$ cat config.mk
export PLATFORM = asap7
export DESIGN_NAME = stor_mem_wq_flat
export DESIGN_NICKNAME = d
export VERILOG_FILES = /design/src/rtl/goomy_pkg.sv /design/src/rtl/stor_mem_wq_if.sv /design/src/rtl/wq_fwd_match.sv /design/src/rtl/stor_mem_wq.sv /design/src/flat_wrapper.sv
export SDC_FILE = /design/constraint.sdc
export NUM_CORES = 1
export LEC_CHECK = 0
export BUFFER_PORTS_ARGS = -buffer_cell BUFx2_ASAP7_75t_R
export CORE_ASPECT_RATIO = 1.1
export CORE_MARGIN = 1
export CORE_UTILIZATION = 50
export CORNER = WC
export CTS_BUF_LIST = BUFx4_ASAP7_75t_R
export DETAILED_ROUTE_END_ITERATION = 16
export GPL_ROUTABILITY_DRIVEN = 1
export PLACE_DENSITY = 0.82
export SYNTH_ARGS = -nofsm -noshare
export SYNTH_HDL_FRONTEND = slang
export SYNTH_HIERARCHICAL = 1
export SYNTH_MINIMUM_KEEP_SIZE = 0
export SYNTH_SLANG_ARGS = --single-unit
$ cat constraint.sdc
# times in ps, capacitances in fF
create_clock -name clk -period 1240 [get_ports clk]
set_input_delay 248 -clock clk [delete_from_list [all_inputs] [get_ports clk]]
set_output_delay 248 -clock clk [all_outputs]
set_load 2 [all_outputs]
$ cat src/rtl/goomy_pkg.sv
// ----------------------------------------------------------------------------
// goomy_pkg
// Shared types and widths for the stor_mem word store and its write queue.
//   MEM_ADDR_W : word address width (addresses are [MEM_ADDR_W:1])
//   MEM_DATA_W : word data width
//   wq_entry_t : one queued store {addr, data}
// ----------------------------------------------------------------------------
package goomy_pkg;

    localparam int MEM_ADDR_W = 15;
    localparam int MEM_DATA_W = 16;

    typedef logic [MEM_ADDR_W:1]   mem_addr_t;
    typedef logic [MEM_DATA_W-1:0] mem_data_t;

    typedef struct packed {
        mem_addr_t addr;
        mem_data_t data;
    } wq_entry_t;

endpackage

$ cat src/rtl/stor_mem_wq_if.sv
// ----------------------------------------------------------------------------
// stor_mem_wq_if
// Store request handshake from the execute side into the write queue.
//   st_valid : store request
//   st_ready : queue can accept a store this cycle
//   st_addr  : store word address
//   st_data  : store data
// master = store producer, slave = write queue.
// ----------------------------------------------------------------------------
interface stor_mem_wq_if;
    import goomy_pkg::*;

    logic      st_valid;
    logic      st_ready;
    mem_addr_t st_addr;
    mem_data_t st_data;

    modport master (output st_valid, output st_addr, output st_data, input st_ready);
    modport slave  (input st_valid, input st_addr, input st_data, output st_ready);

endinterface

$ cat src/rtl/wq_fwd_match.sv
// ----------------------------------------------------------------------------
// wq_fwd_match
// Combinational youngest-match search over the write queue entries.
//   entries : entry array (circular buffer storage)
//   head    : index of the oldest valid entry
//   count   : number of valid entries, 0..DEPTH
//   ld_addr : load word address to look up
//   hit     : some valid entry matches ld_addr
//   data    : data of the youngest matching entry (0 when no hit)
// ----------------------------------------------------------------------------
module wq_fwd_match
    import goomy_pkg::*;
#(
    parameter int DEPTH    = 4,
    parameter int PTR_BITS = 2
) (
    input  wq_entry_t            entries [DEPTH],
    input  logic [PTR_BITS-1:0]  head,
    input  logic [PTR_BITS:0]    count,
    input  mem_addr_t            ld_addr,
    output logic                 hit,
    output mem_data_t            data
);

    logic [PTR_BITS-1:0] idx;

    // Walk from oldest to youngest; a later match overwrites an earlier one,
    // so the youngest matching store is what remains.
    always_comb begin
        // NOTE: every variable written here gets a default first, otherwise
        // paths that skip an assignment would infer a latch.
        hit  = 1'b0;
        data = '0;
        idx  = '0;
        for (int i = 0; i < DEPTH; i++) begin
            idx = head + PTR_BITS'(i);
            if (((PTR_BITS+1)'(i) < count) && (entries[idx].addr == ld_addr)) begin
                hit  = 1'b1;
                data = entries[idx].data;
            end
        end
    end

endmodule

$ cat src/rtl/stor_mem_wq.sv
// ----------------------------------------------------------------------------
// stor_mem_wq
// Write queue and port controller for stor_mem. Buffers stores, drains one per
// cycle into the stor_mem write port, and serves loads on read port 1 with
// forwarding from queued stores.
//   clk, rst_n           : clock, asynchronous active-low reset
//   st (slave)           : store handshake (st_valid/st_ready/st_addr/st_data)
//   ld_addr / ld_data    : combinational load lookup
//   drain_en             : 0 holds draining (enqueue still allowed)
//   empty                : no entries queued
//   mem_wen/waddr/wdata  : stor_mem write port
//   mem_raddr1/rdata1    : stor_mem read port 1
// ----------------------------------------------------------------------------
module stor_mem_wq
    import goomy_pkg::*;
#(
    parameter int DEPTH    = 4,
    parameter int PTR_BITS = 2
) (
    input  logic              clk,
    input  logic              rst_n,
    stor_mem_wq_if.slave      st,
    input  mem_addr_t         ld_addr,
    output mem_data_t         ld_data,
    input  logic              drain_en,
    output logic              empty,
    output logic              mem_wen,
    output mem_addr_t         mem_waddr,
    output mem_data_t         mem_wdata,
    output mem_addr_t         mem_raddr1,
    input  mem_data_t         mem_rdata1
);

    localparam logic [PTR_BITS:0] FULL_CNT = (PTR_BITS+1)'(DEPTH);

    logic [PTR_BITS-1:0] head_q, head_d;
    logic [PTR_BITS-1:0] tail_q, tail_d;
    logic [PTR_BITS:0]   count_q, count_d;
    wq_entry_t           entries_q [DEPTH];

    logic      st_ready_w;
    logic      enq;
    logic      fwd_hit;
    mem_data_t fwd_data;

    // Ready depends only on registered count: no full-queue bypass, and no
    // combinational path from st_* to any output.
    assign st_ready_w  = (count_q != FULL_CNT);
    assign st.st_ready = st_ready_w;
    assign empty       = (count_q == '0);
    assign mem_wen     = drain_en && !empty;
    assign enq         = st.st_valid && st_ready_w;

    assign mem_waddr   = entries_q[head_q].addr;
    assign mem_wdata   = entries_q[head_q].data;

    always_comb begin
        head_d  = head_q;
        tail_d  = tail_q;
        count_d = count_q;
        if (enq) tail_d = tail_q + 1'b1;
        if (mem_wen) head_d = head_q + 1'b1;
        unique case ({enq, mem_wen})
            2'b10:   count_d = count_q + 1'b1;
            2'b01:   count_d = count_q - 1'b1;
            default: count_d = count_q;
        endcase
    end

    // NOTE: sequential state uses non-blocking assignments so every register
    // samples pre-edge values regardless of statement order.
    always_ff @(posedge clk or negedge rst_n) begin
        if (!rst_n) begin
            head_q  <= '0;
            tail_q  <= '0;
            count_q <= '0;
        end else begin
            head_q  <= head_d;
            tail_q  <= tail_d;
            count_q <= count_d;
        end
    end

    // NOTE: the entry array is deliberately not reset; an entry is only ever
    // read while count marks it valid, so its power-up contents never matter.
    always_ff @(posedge clk) begin
        if (enq) begin
            entries_q[tail_q] <= '{addr: st.st_addr, data: st.st_data};
        end
    end

    wq_fwd_match #(
        .DEPTH    (DEPTH),
        .PTR_BITS (PTR_BITS)
    ) u_fwd (
        .entries (entries_q),
        .head    (head_q),
        .count   (count_q),
        .ld_addr (ld_addr),
        .hit     (fwd_hit),
        .data    (fwd_data)
    );

    // The head entry being drained this cycle still forwards: memory only
    // takes the write at the coming edge.
    assign mem_raddr1 = ld_addr;
    assign ld_data    = fwd_hit ? fwd_data : mem_rdata1;

endmodule
$ cat src/flat_wrapper.sv
// flat-port wrapper written by rule: the top's interface ports become plain ports
module stor_mem_wq_flat import goomy_pkg::*;
#(
    parameter int DEPTH    = 4,
    parameter int PTR_BITS = 2
)
  (clk, rst_n, ld_addr, ld_data, drain_en, empty, mem_wen, mem_waddr, mem_wdata, mem_raddr1, mem_rdata1, st_st_valid, st_st_addr, st_st_data, st_st_ready);
  stor_mem_wq_if st_i ();
  input  logic clk;
  input  logic rst_n;
  input  mem_addr_t ld_addr;
  output mem_data_t ld_data;
  input  logic drain_en;
  output logic empty;
  output logic mem_wen;
  output mem_addr_t mem_waddr;
  output mem_data_t mem_wdata;
  output mem_addr_t mem_raddr1;
  input  mem_data_t mem_rdata1;
  input wire logic [$bits(st_i.st_valid)-1:0] st_st_valid;
  input wire logic [$bits(st_i.st_addr)-1:0] st_st_addr;
  input wire logic [$bits(st_i.st_data)-1:0] st_st_data;
  output wire logic [$bits(st_i.st_ready)-1:0] st_st_ready;
  assign st_i.st_valid = st_st_valid;
  assign st_i.st_addr = st_st_addr;
  assign st_i.st_data = st_st_data;
  assign st_st_ready = st_i.st_ready;
  stor_mem_wq #(.DEPTH(DEPTH), .PTR_BITS(PTR_BITS)) u_core (.clk(clk), .rst_n(rst_n), .st(st_i), .ld_addr(ld_addr), .ld_data(ld_data), .drain_en(drain_en), .empty(empty), .mem_wen(mem_wen), .mem_waddr(mem_waddr), .mem_wdata(mem_wdata), .mem_raddr1(mem_raddr1), .mem_rdata1(mem_rdata1));
endmodule
==> out/metrics.cfg <==
[floorplanning]
top_level_ports = 131
start_util_pct = 50.6
die_y_um = 21.6
die_x_um = 19.8
coreArea_um2 = 345
row_count = 72
design.die.area_um2 = 428

[global_routing]
vias_in_the_first_global_route = 12100
grt_first_pass_wirelength_mm = 6.06
grt.total_usage_pct = 11.0
gr-total-overflow = 0
grt_start_max_net_pins = 106
grt_util_m3_pct = 20.8
grt_most_used_layer = M2
globalRoutem2Util_pct = 26.6
globalRoutem4Util_pct = 3.73

[critical_path]
worst_setup_end_kind = primary output
crit_path_arrival_time_ps = 954
critPathMaxFanout = 29
timing.setup.critical_path_class = flop to primary output
worst_setup_path_start_kind = flop
required_ps = 992

[power]
p_sw_uw = 469
leakagePower_uw = 2.00
p_seq_share_pct = 22.1
power_density_nw_per_um2 = 5870
power.share.clock_pct = 6.1
power.combinational.fraction_pct = 71.8
sw_ratio_pct = 44.6
power.ir.vdd_worst_v = 0.00214
power_report.internal_total_uw = 581

[synth]
synthTopCellsByArea = DFFHQNx1 21%, AO21x1 14%, NOR2x1 8.3%
synth_top_cell_by_area = DFFHQNx1
dominantRegCellSynth = DFFHQNx1
syn_area_um2 = 175
syn_area_per_cell_um2 = 0.109
number_of_distinct_library_cells_after_synthesis = 44
synth.yosys.seq_area_share_pct = 22.2
syn_inst = 1596
top_post_synthesis_cells_by_count = 286 x AO21x1, 166 x INVx1, 165 x NOR2x1
postSynthRegisterBits = 131
async_reset_ff_share_pct = 5.34
synth_top_cell_area_share_pct = 20.7
synth.most_common_cell = AO21x1
ys_warn_count = 34

[clock_network]
clk_tree_root_cell = BUFx4
cts_num_sinks = 131
cts-buffers-inserted = 17
cts_tree = built
htreeDepth = 4
clk_path_buf_depth = 2
clkLatencyLatePin_ps = 113
clk_pin_slew_worst_paths_ps = 37

[layout]
number_of_nets_in_the_layout = 1694
drive_above_1_share_pct = 33.8
register_area_um2 = 38.8
number_of_antenna_diodes = 0
areaGrowthSynthToFinish_pct = 2.63
fin_util_pct = 51.9
finalInstanceArea_um2 = 179
multi_input_comb_area_um2 = 113
nFillCells = 1799

[drt]
drt_drc_violations_left = 0
number_of_violations_reported_at_the_end_of_detailed_routing_iteration_0 = 332
tritonroute_pass_1_iters = 4
wl_per_cell_um = 2.19
detail_route.vias_per_cell = 7.69
postRouteWirelength_mm = 3.91
dr_total_vias = 13700
antenna_violating_nets_post_route = 0

[sta]
largest_clock_skew_in_the_final_design_ps = 6.67
max_freq_mhz = 832
worst_slack_ps = 37.9
max_slew_margin_pct = 12.7
layout_min_cycle_time_ps = 1202
report.final.slew_viol_count = 0
hold_ws_ps = 106
setup_total_negative_slack_ps = 0
final-hold-violation-count = 0
unrepaired_setup_endpoints_after_global_routing = no
final_report_setup_violation_count = 0
max_slew.worst_pin.slew_ps = 279
final_min_period_over_clock_period_pct = 96.9

[status]
status = completed

[place]
place_congestion = 0.592
dp_hpwl_mm = 2.90
dp_slack_ps = 107
io_port_bufs = 130
cell_area_reported_after_detailed_placement_um2 = 176

[worst_hold_path]
hold_class = flop to flop

[flow_run]
cap_viol_max_count = 0

-- final timing paths --
| path | start | endpoint | slack (ps) | depth (start not counted) |
|---|---|---|---|---|
| min in group asynchronous | rst_n | u_core/count_q[1]$_DFFE_PN0P_ | 127 | 1 |
| max in group asynchronous | rst_n | u_core/head_q[1]$_DFFE_PN0P_ | 1088 | 1 |
| setup reg to reg | u_core/tail_q[1]$_DFFE_PN0P_ | u_core/entries_q[96]$_DFFE_PP_ | 657 | 5 |
| setup / recovery | u_core/head_q[0]$_DFFE_PN0P_ | ld_data[4] | 38 | 14 |
| hold / removal | u_core/entries_q[38]$_DFFE_PP_ | u_core/entries_q[38]$_DFFE_PP_ | 106 | 2 |
| hold reg to reg | u_core/entries_q[38]$_DFFE_PP_ | u_core/entries_q[38]$_DFFE_PP_ | 106 | 2 |
-- cell type report --
class | count | share of cell area, %
clock inverter | 13 | 0.586
sequential | 131 | 21.7
timing repair inverter | 1 | 0.0325
tap | 144 | 2.34
multi-input combinational | 1143 | 63.2
timing repair buffer | 158 | 6.70
inverter | 169 | 4.25
tie | 7 | 0.171
clock buffer | 19 | 1.08
-- power by group through the flow --
stage	Sequential [uW]	Clock [uW]	Combinational [uW]
2_1_floorplan	227	0	690
3_3_place_gp	235	0	737
3_5_place_dp	236	0	747
4_1_cts	232	64.4	751
5_1_grt	235	67.5	790
6_report	232	64.3	756
-- stage by stage --
step	cells	power [uW]
floorplan	1602	917
global placement	1747	971
detailed placement	1747	983
CTS	1781	1050
global route	1785	1090
finish	1785	1050
-- placed cells by master, fill, tap and decap left out, types with 3 or more instances in the layout --
cell and count:
AND2x2 135, AND3x1 38, AND4x1 11, AND5x1 4
AO21x1 286, AO21x2 43, AO221x1 4, AO32x1 5
AOI211x1 5, AOI21x1 87, AOI22x1 18, BUFx2 144
BUFx3 6, BUFx4 19, BUFx5 4, DFFASRHQNx1 7
DFFHQNx1 124, INVx1 164, INVx2 3, INVx3 8
INVx4 4, NAND2x1 110, NOR2x1 165, OA211x2 77
OA21x2 49, OAI21x1 8, OAI22x1 4, OR2x2 9
OR3x1 13, OR5x1 17, TIEHIx1 7, XNOR2x2 22
XOR2x2 16
-- timing repair --
item,CTS,global route
cloned,1,0
pin swaps,0,1
gates resized for setup,4,0
hold buffers,0,0
endpoints found under the setup margin,16,16
endpoints found under the hold margin,0,0
setup buffers,1,4
-- cells by family (layout without fill, tap and decap cells) --
group                  Yosys count  count (layout)  synth area share, %
flip-flops                     131             131                 22.2
AND/OR/NAND/NOR                511             511                 26.4
buffers and inverters          321             360                 12.9
other                            1               7               0.0250
XOR/XNOR                        40              40                 3.69
AO/OA/AOI/OAI                  592             592                 34.8
-- state kept, by name, summed over array words and instances, names as in the netlist --
name	flops
u_core/tail_q	2
u_core/entries_q	124
u_core/count_q	3
u_core/head_q	2
-- layer usage --
layer / wire length (um) / part of all wire [%]
M2: 1460 / 37
M3: 1800 / 46
M4: 539 / 14
M5: 112 / 2.9
M6: 5 / 0.13
M7: 0 / 0
-- critical path, cell delays in order (launching register included) --
cell and delay (ps):
DFFASRHQNx1 111, INVx5 42, BUFx3 71, AND2x2 57, AO21x1 34, AO32x1 47, AO21x1 34, OR5x1 61
OR4x1 117, OR3x1 70, NAND3x1 31, BUFx2 58, AND2x2 40, AO21x1 23, BUFx2 33
Power figures use the tool's default switching activity.
